<file path="src/rtl/chunked_adder.sv">
// Multi-cycle adder: sums WIDTH-bit operands CHUNK bits per clock, LSB chunk first.
// Optional subtract mode is enabled by defining SUBTRACT_EN (adds the sub port).
module chunked_adder #(
    parameter int WIDTH = 16,
    parameter int CHUNK = 4
) (
    input  logic             clk,
    input  logic             rst,
    input  logic             start,
    input  logic [WIDTH-1:0] a,
    input  logic [WIDTH-1:0] b,
    input  logic             cin,
`ifdef SUBTRACT_EN
    input  logic             sub,
`endif
    output logic             busy,
    output logic             done,
    output logic [WIDTH-1:0] sum,
    output logic             cout,
    output logic             ovf
);

    localparam int NCHUNK = WIDTH / CHUNK;
    localparam int IDX_W  = (NCHUNK > 1) ? $clog2(NCHUNK) : 1;
    localparam logic [IDX_W-1:0] LAST_IDX = IDX_W'(NCHUNK - 1);

    typedef enum logic [1:0] {S_IDLE, S_RUN, S_DONE} state_t;

    state_t           r_state;
    state_t           w_next;
    logic [WIDTH-1:0] r_a;
    logic [WIDTH-1:0] r_b;
    logic             r_a_msb;
    logic             r_b_msb;
    logic             r_carry;
    logic [IDX_W-1:0] r_idx;
    logic [WIDTH-1:0] r_shadow;
    logic [WIDTH-1:0] r_sum;
    logic             r_cout;
    logic             r_ovf;
    logic             r_done;
    logic [WIDTH-1:0] w_b_eff;
    logic             w_c_eff;
    logic [CHUNK:0]   w_chunk;
    logic             w_accept;

    function automatic logic f_ovf(input logic a_msb, input logic b_msb, input logic s_msb);
        return (a_msb == b_msb) && (s_msb != a_msb);
    endfunction

`ifdef SUBTRACT_EN
    assign w_b_eff = sub ? ~b : b;
    assign w_c_eff = sub ? 1'b1 : cin;
`else
    assign w_b_eff = b;
    assign w_c_eff = cin;
`endif

    assign w_accept = (r_state == S_IDLE) && start;
    // Operands are shifted right each RUN cycle, so the active chunk is always the low CHUNK bits.
    assign w_chunk  = {1'b0, r_a[CHUNK-1:0]} + {1'b0, r_b[CHUNK-1:0]} + {{CHUNK{1'b0}}, r_carry};

    always_ff @(posedge clk or posedge rst) begin
        if (rst) r_state <= S_IDLE;
        else     r_state <= w_next;
    end

    always_comb begin
        w_next = r_state;
        case (r_state)
            S_IDLE:  if (start) w_next = S_RUN;
            S_RUN:   if (r_idx == LAST_IDX) w_next = S_DONE;
            S_DONE:  w_next = S_IDLE;
            default: w_next = S_IDLE;
        endcase
    end

    // Shadow fills from the top, so after NCHUNK shifts it holds the full result and no stale bits.
    always_ff @(posedge clk or posedge rst) begin
        if (rst) begin
            r_a      <= '0;
            r_b      <= '0;
            r_a_msb  <= 1'b0;
            r_b_msb  <= 1'b0;
            r_carry  <= 1'b0;
            r_idx    <= '0;
            r_shadow <= '0;
            r_sum    <= '0;
            r_cout   <= 1'b0;
            r_ovf    <= 1'b0;
            r_done   <= 1'b0;
        end else begin
            r_done <= 1'b0;
            if (w_accept) begin
                r_a     <= a;
                r_b     <= w_b_eff;
                r_a_msb <= a[WIDTH-1];
                r_b_msb <= w_b_eff[WIDTH-1];
                r_carry <= w_c_eff;
                r_idx   <= '0;
            end else if (r_state == S_RUN) begin
                r_a      <= r_a >> CHUNK;
                r_b      <= r_b >> CHUNK;
                r_carry  <= w_chunk[CHUNK];
                r_shadow <= (r_shadow >> CHUNK) | (WIDTH'(w_chunk[CHUNK-1:0]) << (WIDTH - CHUNK));
                r_idx    <= r_idx + 1'b1;
            end else if (r_state == S_DONE) begin
                r_sum  <= r_shadow;
                r_cout <= r_carry;
                r_ovf  <= f_ovf(r_a_msb, r_b_msb, r_shadow[WIDTH-1]);
                r_done <= 1'b1;
            end
        end
    end

    assign busy = (r_state != S_IDLE);
    assign done = r_done;
    assign sum  = r_sum;
    assign cout = r_cout;
    assign ovf  = r_ovf;

endmodule

</file>
<file path="config.mk">
export PLATFORM = asap7
export DESIGN_NAME = chunked_adder
export DESIGN_NICKNAME = d
export VERILOG_FILES = /design/src/rtl/chunked_adder.sv
export SDC_FILE = /design/constraint.sdc
export NUM_CORES = 1
export LEC_CHECK = 0
export BUFFER_PORTS_ARGS = -buffer_cell BUFx2_ASAP7_75t_R
export CORE_ASPECT_RATIO = 0.7
export CORE_MARGIN = 0.75
export CORE_UTILIZATION = 57
export CORNER = TC
export CTS_CLUSTER_DIAMETER = 10
export CTS_CLUSTER_SIZE = 14
export DETAILED_ROUTE_END_ITERATION = 12
export PLACE_DENSITY = 0.89
export SLEW_MARGIN = 10
export SYNTH_ARGS = -nofsm -noshare
export SYNTH_HDL_FRONTEND = slang
export SYNTH_SLANG_ARGS = --single-unit
</file>
<file path="constraint.sdc">
# times in ps, capacitances in fF
create_clock -name clk -period 320 [get_ports clk]
set_clock_uncertainty 10 [all_clocks]
set_input_delay 16 -clock clk [delete_from_list [all_inputs] [get_ports clk]]
set_output_delay 16 -clock clk [all_outputs]
set_load 5 [all_outputs]
</file>
==> results of run 1 <==
## kinds of logic (layout without fill, tap and decap cells)
family | Yosys count | after routing | synth area share, %
compound gates | 89 | 89 | 23.24
xor+xnor | 2 | 2 | 0.6472
fa+ha+maj | 4 | 4 | 1.500
buf+inv | 81 | 226 | 9.826
flops | 74 | 74 | 56.60
other cells | 1 | 74 | 0.08826
simple gates | 42 | 42 | 8.091
## synthesized netlist by cell type (2+ instances only)
cell and count:
AND3x1 30, AO21x1 15, AO222x2 25, AOI21x1 28, BUFx2 4, BUFx3 9
BUFx4f 3, BUFx6f 3, DFFASRHQNx1 74, FAx1 3, INVx1 59, NAND2x1 3
NAND2x2 2, OA211x2 10, OA21x2 7, OAI21x1 2
## power by group
part	switching [W]	total, W	internal [W]
Clock	0.0000927	0.000202	0.000109
Sequential	0.0000886	0.000533	0.000444
Combinational	0.000359	0.000653	0.000294
## stage by stage
stage                     worst slack [ps]  util (%)  power (W)  hold slack (ps)  instances
after floorplan                      29.91         -   0.001071            13.90        366
after global placement               23.77     67.72   0.001127            30.58        464
after detailed placement             16.57     67.72   0.001140            31.27        464
after CTS                            13.03     77.20   0.001368           0.5305        563
after global routing                 1.913     77.55   0.001429           0.8187        567
final                                13.23     77.55   0.001388            1.805        567
## what timing repair did
action / in CTS / in global routing
hold buffers: 83 / 4
setup endpoints to repair: 0 / 0
hold endpoints to repair: 109 / 4
## metal layers
layer	global-route usage [%]	vias up
M5	4.097	0
M2	25.06	2038
M7	0	-
M4	3.616	49
M6	0	0
M1	-	1357
M3	24.33	397
## cell type report
| type | instances | share of cell area, % |
|---|---|---|
| multi-input combinational | 137 | 25.44 |
| clock buffer | 16 | 2.951 |
| tap | 56 | 2.504 |
| sequential | 74 | 43.01 |
| timing repair buffer | 149 | 16.90 |
| inverter | 61 | 4.225 |
| tie | 74 | 4.963 |
## state kept, by name (all words and copies together), names as in the netlist
signal    cells
r_a          16
r_b          16
r_idx         2
r_a_msb       1
done          1
r_shadow     16
sum          16
ovf           1
r_state       2
cout          1
r_b_msb       1
r_carry       1
## worst max path at each step
stage,from,to,slack (ps),depth (start not counted)
3_5_place_dp,r_b[0],r_shadow[15],17,8
6_report,r_a[0],r_shadow[15],13,8
4_1_cts,r_b[0],r_shadow[15],13,8
3_3_place_gp,r_b[0],r_shadow[15],24,8
2_1_floorplan,r_b[0],r_shadow[15],30,8
5_1_grt,r_b[0],r_shadow[15],2,8
## worst max-delay path, cell delays in order, from the launching register on
cell         delay (ps)
DFFASRHQNx1          58
INVx1                18
FAx1                 26
INVx1                18
FAx1                 39
FAx1                 33
XOR2x2               43
XNOR2x2              34
OA21x2               23
## cell usage in the layout (no fill, tap or decap), types with 3 or more instances in the layout
cell and n:
NAND2x1 3, DFFASRHQNx1 74, AND3x1 30, BUFx3 6
INVx1 58, FAx1 3, BUFx4 9, OA211x2 10
BUFx2 145, AO21x1 15, AO222x2 25, OA21x2 7
BUFx10 3, TIEHIx1 74, AOI21x1 28
==> impl_metrics.prom, run 1 <==
# TYPE chip_impl_metric gauge
chip_impl_info{name="status",value="finished, final reports clean"} 1
chip_impl_metric{name="synth_sequential_area_ratio",unit="%"} 56.60
chip_impl_metric{name="remaining_drc_errors",unit=""} 0
chip_impl_metric{name="ys_types",unit=""} 32
chip_impl_metric{name="routed-via-count",unit=""} 3841
chip_impl_metric{name="period_needed",unit="ps"} 306.8
chip_impl_metric{name="number_of_cells_produced_by_synthesis",unit=""} 293
chip_impl_info{name="yosys.area.top_type",value="DFFASRHQNx1"} 1
chip_impl_info{name="worst_setup_path_start_kind",value="flop"} 1
chip_impl_metric{name="cts_buffer_depth",unit=""} 2
chip_impl_metric{name="timing.critical_path.required",unit="ps"} 369
chip_impl_metric{name="finalMaxSlewViolations",unit=""} 0
chip_impl_metric{name="grt_first_pass_wirelength",unit="um"} 1723
chip_impl_metric{name="timing_worst_slew_pin_value",unit="ps"} 153.0
chip_impl_metric{name="die-area",unit="um2"} 117.6
chip_impl_metric{name="number_of_fillers_in_the_final_layout",unit=""} 351
chip_impl_info{name="timing.setup.critical_path_class",value="reg2reg"} 1
chip_impl_metric{name="post_route_cells_drive_above_1_share",unit="%"} 43.05
chip_impl_metric{name="die_height",unit="um"} 9.301
chip_impl_metric{name="wl_m3",unit="um"} 566
chip_impl_info{name="worst_setup_path_end_kind",value="flop"} 1
chip_impl_metric{name="globalRouteTotalUtil",unit="%"} 11.65
chip_impl_metric{name="place.gp.congestion",unit=""} 0.5531
chip_impl_metric{name="drt.antenna.violating_nets",unit=""} 0
chip_impl_metric{name="cts-buffers-inserted",unit=""} 9
chip_impl_metric{name="drt_first_iter_violations",unit=""} 172
chip_impl_info{name="regToRegEndpoint",value="r_shadow[15]"} 1
chip_impl_metric{name="area.sequential",unit="um2"} 28.05
chip_impl_metric{name="max_cap_viol_count",unit=""} 0
chip_impl_metric{name="worst-r2r-setup-slack",unit="ps"} 13
chip_impl_metric{name="start_util",unit="%"} 58.93
chip_impl_metric{name="clkSinkCount",unit=""} 74
chip_impl_metric{name="netlist.area_leader.share",unit="%"} 56.60
chip_impl_metric{name="wl_m4",unit="um"} 149
chip_impl_metric{name="hold_violations",unit=""} 0
chip_impl_info{name="critical_path.reg2reg.startpoint",value="r_a[0]"} 1
chip_impl_metric{name="tcrit_tclk_final",unit="%"} 95.87
chip_impl_metric{name="share_of_synthesized_registers_carrying_an_async_set_or_reset",unit="%"} 100.0
chip_impl_metric{name="row_count",unit=""} 28
chip_impl_metric{name="ctsResizeCount",unit=""} 0
chip_impl_metric{name="design.final.nets",unit=""} 545
chip_impl_metric{name="power_density",unit="mW/mm2"} 21280
chip_impl_info{name="hp-class",value="in2async"} 1
chip_impl_metric{name="syn_area_per_cell",unit="um2"} 0.1691
chip_impl_metric{name="routed_wire_length_per_instance",unit="um"} 1.896
chip_impl_metric{name="initial_drt_pass_iterations",unit=""} 4
chip_impl_metric{name="path_max_fanout",unit=""} 2
chip_impl_metric{name="slew-limit-headroom",unit="%"} 52.18
chip_impl_metric{name="flow.area_growth_from_synthesis",unit="%"} 31.60
chip_impl_metric{name="fmax",unit="MHz"} 3260
chip_impl_metric{name="grt_max_degree",unit=""} 75
chip_impl_metric{name="cts.clk_slew.worst_paths",unit="ps"} 23
chip_impl_metric{name="dieWidth",unit="um"} 12.64
chip_impl_metric{name="ctsHtreeMaxLevel",unit=""} 3
chip_impl_metric{name="ys_ff_latch",unit=""} 74
chip_impl_metric{name="multi_input_comb_area",unit="um2"} 16.59
chip_impl_metric{name="postCtsSetupBuffers",unit=""} 0
chip_impl_metric{name="placement.cell_area",unit="um2"} 56.95
chip_impl_info{name="dominant_register_cell_in_the_synthesized_netlist",value="DFFASRHQNx1"} 1
chip_impl_info{name="grt_setup_unrepaired",value="false"} 1
chip_impl_metric{name="peakVddDrop",unit="uV"} 10940
chip_impl_metric{name="totalNegativeSetupSlack",unit="ps"} 0
chip_impl_metric{name="place.port_buffers",unit=""} 55
chip_impl_metric{name="final_cell_area",unit="um2"} 65.22
chip_impl_metric{name="yosys_warnings",unit=""} 1
chip_impl_metric{name="grt_pass1_vias",unit=""} 3531
chip_impl_metric{name="vias_per_cell",unit=""} 6.774
chip_impl_metric{name="clkLatencyLatePin",unit="ps"} 63
chip_impl_info{name="routed.top_layer",value="M5"} 1
chip_impl_metric{name="place.detailed.hpwl",unit="um"} 619.1
chip_impl_metric{name="timing.reg2reg.worst_path_depth",unit=""} 8
chip_impl_metric{name="antenna_cells",unit=""} 0
chip_impl_metric{name="num_io_pins",unit=""} 56
chip_impl_metric{name="m2_length",unit="um"} 325
chip_impl_info{name="clock_tree_root",value="BUFx4"} 1
chip_impl_info{name="tritoncts",value="built"} 1
chip_impl_metric{name="routed_wirelength",unit="um"} 1075
chip_impl_metric{name="setup_viol",unit=""} 0
chip_impl_info{name="synthTopCellsByArea",value="DFFASRHQNx1 57%, AO222x2 8.8%, AOI21x1 6.6%"} 1
chip_impl_metric{name="design.core.area",unit="um2"} 84.10
chip_impl_metric{name="p_leak",unit="nW"} 41.97
chip_impl_metric{name="area_of_the_mapped_netlist",unit="um2"} 49.56
chip_impl_metric{name="data_arrival_at_the_endpoint_of_the_critical_path",unit="ps"} 355
chip_impl_metric{name="gr-total-overflow",unit=""} 0
(Power assumes the default switching activity.)
==> run 2: changes to the inputs <==
- CELL_PAD_IN_SITES_DETAIL_PLACEMENT: not set -> 1
- CELL_PAD_IN_SITES_GLOBAL_PLACEMENT: not set -> 1
- CORE_UTILIZATION: 57 -> 47
==> run 2 against run 1 <==
Final area is 0.78% lower. Global-route usage is 0.20 points higher. First-iteration DRC count is 55% lower. Cell count is 0.35% lower. Highest routed layer unchanged.
==> impl_metrics.prom, run 2 (synthesized netlist as in run 1, its figures left out) <==
# TYPE chip_impl_metric gauge
chip_impl_info{name="layout_commonest_cell",value="BUFx2"} 1
chip_impl_metric{name="clkSinkCount",unit=""} 74
chip_impl_metric{name="slew-limit-headroom",unit="%"} 53.57
chip_impl_metric{name="tcrit_tclk_final",unit="%"} 96.87
chip_impl_metric{name="drt.antenna.violating_nets",unit=""} 0
chip_impl_metric{name="globalRouteTotalUtil",unit="%"} 11.85
chip_impl_metric{name="design.core.area",unit="um2"} 102.6
chip_impl_info{name="tritoncts",value="built"} 1
chip_impl_metric{name="p_leak",unit="nW"} 41.31
chip_impl_metric{name="grt_pass1_vias",unit=""} 3692
chip_impl_metric{name="die-area",unit="um2"} 139.0
chip_impl_info{name="critical_path.reg2reg.startpoint",value="r_carry"} 1
chip_impl_metric{name="ctsHtreeMaxLevel",unit=""} 3
chip_impl_metric{name="timing.critical_path.required",unit="ps"} 369
chip_impl_metric{name="timing_worst_slew_pin_value",unit="ps"} 148.6
chip_impl_info{name="worst_setup_path_end_kind",value="flop"} 1
chip_impl_metric{name="m2_length",unit="um"} 437
chip_impl_metric{name="hold_path_depth",unit=""} 4
chip_impl_metric{name="start_util",unit="%"} 48.30
chip_impl_metric{name="cts_buffer_depth",unit=""} 2
chip_impl_metric{name="grt_max_degree",unit=""} 42
chip_impl_metric{name="utilization",unit="%"} 63.07
chip_impl_metric{name="die_height",unit="um"} 10.09
chip_impl_metric{name="period_needed",unit="ps"} 310.0
chip_impl_info{name="mostFrequentLayoutCells",value="135 x BUFx2, 74 x DFFASRHQNx1, 74 x TIEHIx1, 57 x INVx1, 30 x AND3x1"} 1
chip_impl_metric{name="setup_viol",unit=""} 0
chip_impl_info{name="hp-class",value="in2reg"} 1
chip_impl_metric{name="cts.clk_slew.worst_paths",unit="ps"} 24
chip_impl_metric{name="wl_m3",unit="um"} 717
chip_impl_info{name="min_from",value="a[11]"} 1
chip_impl_metric{name="num_io_pins",unit=""} 56
chip_impl_metric{name="timing.reg2reg.worst_path_depth",unit=""} 8
chip_impl_metric{name="drt_first_iter_violations",unit=""} 78
chip_impl_metric{name="clkLatencyLatePin",unit="ps"} 63
chip_impl_info{name="grt_setup_unrepaired",value="false"} 1
chip_impl_metric{name="routed-via-count",unit=""} 3854
chip_impl_metric{name="peakVddDrop",unit="uV"} 5416
chip_impl_info{name="status",value="finished, final reports clean"} 1
chip_impl_info{name="worst_setup_path_start_kind",value="flop"} 1
chip_impl_metric{name="path_max_fanout",unit=""} 3
chip_impl_metric{name="routed_wire_length_per_instance",unit="um"} 2.303
chip_impl_metric{name="cts-buffers-inserted",unit=""} 9
chip_impl_metric{name="post_route_cells_drive_above_1_share",unit="%"} 42.35
chip_impl_metric{name="remaining_drc_errors",unit=""} 0
chip_impl_metric{name="post-route-worst-setup-slack",unit="ps"} 10.01
chip_impl_metric{name="final_cell_area",unit="um2"} 64.71
chip_impl_metric{name="routed_wirelength",unit="um"} 1301
chip_impl_metric{name="row_count",unit=""} 31
chip_impl_metric{name="gr-total-overflow",unit=""} 0
chip_impl_metric{name="wl_m4",unit="um"} 113
chip_impl_info{name="regToRegEndpoint",value="r_shadow[15]"} 1
chip_impl_metric{name="placement.cell_area",unit="um2"} 57.24
chip_impl_info{name="hold_end",value="r_a[11]"} 1
chip_impl_metric{name="number_of_fillers_in_the_final_layout",unit=""} 746
chip_impl_metric{name="place.port_buffers",unit=""} 55
chip_impl_metric{name="worst-r2r-setup-slack",unit="ps"} 10
chip_impl_metric{name="pre_cts_slack",unit="ps"} 14.34
chip_impl_metric{name="grt_first_pass_wirelength",unit="um"} 2017
chip_impl_info{name="clock_tree_root",value="BUFx4"} 1
chip_impl_metric{name="flow.area_growth_from_synthesis",unit="%"} 30.57
chip_impl_metric{name="fmax",unit="MHz"} 3226
chip_impl_metric{name="max_cap_viol_count",unit=""} 0
chip_impl_metric{name="place.detailed.hpwl",unit="um"} 709.1
chip_impl_metric{name="initial_drt_pass_iterations",unit=""} 4
chip_impl_metric{name="design.final.nets",unit=""} 539
chip_impl_metric{name="totalNegativeSetupSlack",unit="ps"} 0
chip_impl_metric{name="dieWidth",unit="um"} 13.77
chip_impl_metric{name="power_density",unit="mW/mm2"} 21260
chip_impl_metric{name="hold_violations",unit=""} 0
chip_impl_metric{name="vias_per_cell",unit=""} 6.821
chip_impl_metric{name="place.gp.congestion",unit=""} 0.5279
chip_impl_info{name="timing.setup.critical_path_class",value="reg2reg"} 1
chip_impl_metric{name="antenna_cells",unit=""} 0
chip_impl_metric{name="finalMaxSlewViolations",unit=""} 0
chip_impl_metric{name="data_arrival_at_the_endpoint_of_the_critical_path",unit="ps"} 359
[run 2: changes by cell type in the layout (fill, tap and decap cells not counted), sizes merged]
cell,change
BUF,-10
INV,+2
[run 2: layout make-up]
cell class	instances	area, um2	share of cell area [%]
timing repair buffer	143	10.73	16.58
clock buffer	12	1.371	2.118
clock inverter	2	0.1458	0.2253
multi-input combinational	137	16.59	25.64
tie	74	3.237	5.002
tap	62	1.808	2.794
sequential	74	28.05	43.35
inverter	61	2.770	4.281
[run 2: worst max-delay path, cell delays in order, from the launching register on]
cell	delay, ps
DFFASRHQNx1	65
INVx2	16
FAx1	23
INVx1	21
FAx1	40
FAx1	29
XOR2x2	41
XNOR2x2	34
OA21x2	24
[run 2: layer usage]
layer	share of wire (%)	GRT usage [%]	vias to the layer above
M7	0	0	-
M6	0	0	0
M5	2.5	2.563	0
M4	8.7	3.314	49
M3	55	26.98	273
M2	34	24.63	2189
M1	-	-	1343
[run 2: metrics by stage]
stage / instances / total power, W / hold slack, ps
6_report: 565 / 0.001376 / 2.602
5_1_grt: 565 / 0.001413 / 0.1617
4_1_cts: 562 / 0.001340 / 0.08972
3_5_place_dp: 470 / 0.001149 / 30.84
3_3_place_gp: 470 / 0.001134 / 30.55
2_1_floorplan: 366 / 0.001071 / 13.90
[run 2: how the worst max path moves through the flow]
stage / start / end / cells past startpoint
after floorplan: r_b[0] / r_shadow[15] / 8
after global placement: r_b[0] / r_shadow[15] / 8
after detailed placement: r_carry / r_shadow[15] / 8
after CTS: r_carry / r_shadow[15] / 8
after global routing: r_carry / r_shadow[15] / 8
final: r_carry / r_shadow[15] / 8
[run 2: timing repair]
item,CTS,global route
setup buffers,0,2
endpoints found under the setup margin,0,1
hold buffers,78,1
resized for setup,0,1
endpoints found under the hold margin,68,1
[run 2: power by group]
part	switching [W]	internal, W	total, W
Combinational	0.000376	0.000292	0.000668
Clock	0.0000948	0.0000796	0.000174
Sequential	0.0000889	0.000444	0.000533
Total	0.000560	0.000815	0.00138
==> run 3: changes to the inputs <==
- ABC_AREA: not set -> 1
- CTS_CLUSTER_SIZE: 14 -> 10
==> run 3 against run 2 <==
Via count increased by 8.2%. Clock power increased by 2%. Global-route usage increased by 0.37 points. Non-clock buffer count increased by 29.
==> impl_metrics.prom, run 3 <==
# TYPE chip_impl_metric gauge
chip_impl_info{name="status",value="finished, final reports clean"} 1
chip_impl_metric{name="clkSinkCount",unit=""} 74
chip_impl_metric{name="grt_max_degree",unit=""} 53
chip_impl_metric{name="hold_slack",unit="ps"} 2.849
chip_impl_metric{name="hold_path_depth",unit=""} 5
chip_impl_metric{name="vias_per_cell",unit=""} 6.538
chip_impl_info{name="tritoncts",value="built"} 1
chip_impl_metric{name="number_of_cells_produced_by_synthesis",unit=""} 331
chip_impl_metric{name="clkLatencyLatePin",unit="ps"} 66
chip_impl_metric{name="grt_pass1_vias",unit=""} 3915
chip_impl_metric{name="ys_types",unit=""} 26
chip_impl_info{name="regToRegEndpoint",value="r_b[1]"} 1
chip_impl_info{name="worst_setup_path_end_kind",value="flop"} 1
chip_impl_metric{name="power.total",unit="W"} 0.001372
chip_impl_metric{name="remaining_drc_errors",unit=""} 0
chip_impl_metric{name="die-area",unit="um2"} 143.0
chip_impl_info{name="post-synth-top-count-cell",value="DFFASRHQNx1"} 1
chip_impl_metric{name="peakVddDrop",unit="uV"} 5090
chip_impl_info{name="layout_commonest_cell",value="BUFx2"} 1
chip_impl_info{name="cells_traversed_along_the_worst_timing_path",value="INVx2 -> NAND2x1 -> INVx2 -> BUFx3 -> AOI22x1 -> BUFx2 -> NAND2x1"} 1
chip_impl_metric{name="drt_first_iter_violations",unit=""} 96
chip_impl_info{name="timing.setup.critical_path_class",value="reg2reg"} 1
chip_impl_metric{name="grt_use_m2",unit="%"} 25.82
chip_impl_metric{name="cts-buffers-inserted",unit=""} 9
chip_impl_metric{name="worstPathBufferInverterCount",unit=""} 4
chip_impl_metric{name="data_arrival_at_the_endpoint_of_the_critical_path",unit="ps"} 345
chip_impl_metric{name="yosys_warnings",unit=""} 1
chip_impl_metric{name="initial_drt_pass_iterations",unit=""} 4
chip_impl_metric{name="cp_max_stage_delay",unit="ps"} 90
chip_impl_info{name="worst_setup_path_start_kind",value="flop"} 1
chip_impl_metric{name="synth_sequential_area_ratio",unit="%"} 54.77
chip_impl_metric{name="area_of_the_mapped_netlist",unit="um2"} 51.22
chip_impl_info{name="grt_setup_unrepaired",value="false"} 1
chip_impl_metric{name="routed-via-count",unit=""} 4171
chip_impl_metric{name="fmax",unit="MHz"} 3234
chip_impl_metric{name="wl_m4",unit="um"} 131
chip_impl_metric{name="place.gp.congestion",unit=""} 0.5317
chip_impl_info{name="synth_common_cells",value="74 x DFFASRHQNx1, 56 x INVx1, 47 x NAND2x1, 38 x AO21x1, 24 x AOI22x1"} 1
chip_impl_metric{name="start_util",unit="%"} 47.73
chip_impl_metric{name="drt.antenna.violating_nets",unit=""} 0
chip_impl_info{name="critical_path.reg2reg.startpoint",value="r_state[0]"} 1
chip_impl_metric{name="period_needed",unit="ps"} 309.2
chip_impl_metric{name="flow.area_growth_from_synthesis",unit="%"} 35.27
chip_impl_info{name="slowest_stage",value="DFFASRHQNx1"} 1
chip_impl_metric{name="ctsResizeCount",unit=""} 0
chip_impl_metric{name="timing.critical_path.required",unit="ps"} 356
chip_impl_metric{name="power.clock.fraction",unit="%"} 13.0
chip_impl_metric{name="timing_worst_slew_pin_value",unit="ps"} 108.8
chip_impl_metric{name="globalRouteTotalUtil",unit="%"} 12.22
chip_impl_metric{name="worst-r2r-setup-slack",unit="ps"} 11
chip_impl_info{name="min_from",value="cin"} 1
chip_impl_metric{name="switching_share",unit="%"} 44.22
chip_impl_metric{name="path_max_fanout",unit=""} 17
chip_impl_metric{name="m2_length",unit="um"} 475
chip_impl_metric{name="number_of_fillers_in_the_final_layout",unit=""} 839
chip_impl_metric{name="num_io_pins",unit=""} 56
chip_impl_info{name="yosys.area.top_type",value="DFFASRHQNx1"} 1
chip_impl_metric{name="netlist.area_leader.share",unit="%"} 54.77
chip_impl_metric{name="syn_area_per_cell",unit="um2"} 0.1547
chip_impl_metric{name="dieWidth",unit="um"} 13.98
chip_impl_metric{name="max_cap_viol_count",unit=""} 0
chip_impl_metric{name="power_density",unit="mW/mm2"} 19800
chip_impl_metric{name="finalMaxSlewViolations",unit=""} 0
chip_impl_info{name="grt.busiest_layer",value="M3"} 1
chip_impl_metric{name="post_route_cells_drive_above_1_share",unit="%"} 35.02
chip_impl_metric{name="place.detailed.hpwl",unit="um"} 690.5
chip_impl_metric{name="cts.clk_slew.worst_paths",unit="ps"} 26
chip_impl_info{name="clock_tree_root",value="BUFx4"} 1
chip_impl_metric{name="share_comb_of_total_power",unit="%"} 50.7
chip_impl_metric{name="wl_m3",unit="um"} 702
chip_impl_info{name="cpLargestDelayFamily",value="buffers and inverters"} 1
chip_impl_metric{name="cts_buffer_depth",unit=""} 2
chip_impl_metric{name="design.core.area",unit="um2"} 107.3
chip_impl_metric{name="hold_violations",unit=""} 0
chip_impl_metric{name="place.port_buffers",unit=""} 55
chip_impl_metric{name="grt_util_m3",unit="%"} 26.75
chip_impl_metric{name="intPower",unit="W"} 0.0007653
chip_impl_metric{name="p_leak",unit="nW"} 44.99
chip_impl_metric{name="totalNegativeSetupSlack",unit="ps"} 0
chip_impl_metric{name="gr-total-overflow",unit=""} 0
chip_impl_metric{name="net-switching-power",unit="W"} 0.0006068
chip_impl_metric{name="routed_wirelength",unit="um"} 1339
chip_impl_metric{name="row_count",unit=""} 32
chip_impl_info{name="worst_setup_path_startpoint",value="r_state[0]"} 1
chip_impl_metric{name="share_of_synthesized_registers_carrying_an_async_set_or_reset",unit="%"} 100.0
chip_impl_metric{name="ys_ff_latch",unit=""} 74
chip_impl_info{name="hp-class",value="in2reg"} 1
chip_impl_metric{name="die_height",unit="um"} 10.23
chip_impl_metric{name="timing.reg2reg.worst_path_depth",unit=""} 7
chip_impl_metric{name="design.final.nets",unit=""} 608
chip_impl_info{name="dominant_register_cell_in_the_synthesized_netlist",value="DFFASRHQNx1"} 1
chip_impl_metric{name="p_seq_share",unit="%"} 36.4
chip_impl_metric{name="grt_util_m4",unit="%"} 3.972
chip_impl_metric{name="ctsHtreeMaxLevel",unit=""} 3
chip_impl_metric{name="slew-limit-headroom",unit="%"} 66.00
chip_impl_metric{name="setup_viol",unit=""} 0
chip_impl_metric{name="antenna_cells",unit=""} 0
chip_impl_metric{name="grt_first_pass_wirelength",unit="um"} 2101
chip_impl_info{name="synthTopCellsByArea",value="DFFASRHQNx1 55%, NAND2x1 8.0%, AOI22x1 6.8%"} 1
chip_impl_metric{name="tcrit_tclk_final",unit="%"} 96.62
chip_impl_info{name="mostFrequentLayoutCells",value="160 x BUFx2, 74 x DFFASRHQNx1, 74 x TIEHIx1, 55 x INVx1, 47 x NAND2x1"} 1
chip_impl_metric{name="routed_wire_length_per_instance",unit="um"} 2.099
chip_impl_info{name="hold_end",value="r_carry"} 1
## run 3: cells by family after synthesis
| group | share of synthesized area [%] |
|---|---|
| xor+xnor | 0.6262 |
| compound gates | 20.89 |
| simple gates | 14.15 |
| fa+ha+maj | 1.196 |
| buf+inv | 8.284 |
| other cells | 0.08540 |
| flops | 54.77 |
## run 3: worst min-delay path, cell delays in order
cell and delay [ps]:
BUFx2 15, BUFx2 17, BUFx2 18, NAND2x1 15, NAND3x1 13
## run 3: cell type report
type | count | area [um2] | area share [%]
flip-flops and latches | 74 | 28.05 | 40.49
clock buffers | 10 | 1.123 | 1.620
clock inverters | 6 | 0.4811 | 0.6944
repair buffers | 172 | 13.01 | 18.77
tie cells | 74 | 3.237 | 4.672
inverters | 59 | 2.639 | 3.809
well taps | 64 | 1.866 | 2.694
multi-input cells | 179 | 18.88 | 27.25
## run 3: metrics by stage
step                      setup WS, ps  instances  cell area, um2  utilization (%)
after global placement           32.20        515           59.85            55.77
after floorplan                  40.01        404           54.41                -
after global routing             2.565        638           69.28            64.57
final                            10.80        638           69.28            64.57
after detailed placement         22.16        515           59.85            55.77
after CTS                        24.09        636           69.11            64.40
## run 3: worst max path at each step
stage	end	slack (ps)	cells past startpoint
after CTS	r_b[0]	24	7
after global placement	r_shadow[15]	32	7
after global routing	r_b[0]	3	7
final	r_b[1]	11	7
after detailed placement	r_shadow[15]	22	7
after floorplan	r_shadow[15]	40	7
## run 3: routing by layer
layer,up-vias,part of all wire [%]
M7,-,0
M1,1449,-
M4,42,9.8
M6,0,0
M3,325,52
M5,0,2.2
M2,2355,35
## run 3: repair_timing
action | 4_1_cts | 5_1_grt
endpoints found under the setup margin | 0 | 1
endpoints found under the hold margin | 58 | 0
hold buffers | 105 | 0
setup buffers | 0 | 2
## run 3: power groups by stage
stage | logic, W | clock network [W] | registers [W]
after floorplan | 0.000512 | 0 | 0.000490
after global placement | 0.000585 | 0 | 0.000499
after detailed placement | 0.000599 | 0 | 0.000502
after CTS | 0.000666 | 0.000177 | 0.000494
after global routing | 0.000724 | 0.000185 | 0.000505
final | 0.000695 | 0.000178 | 0.000499
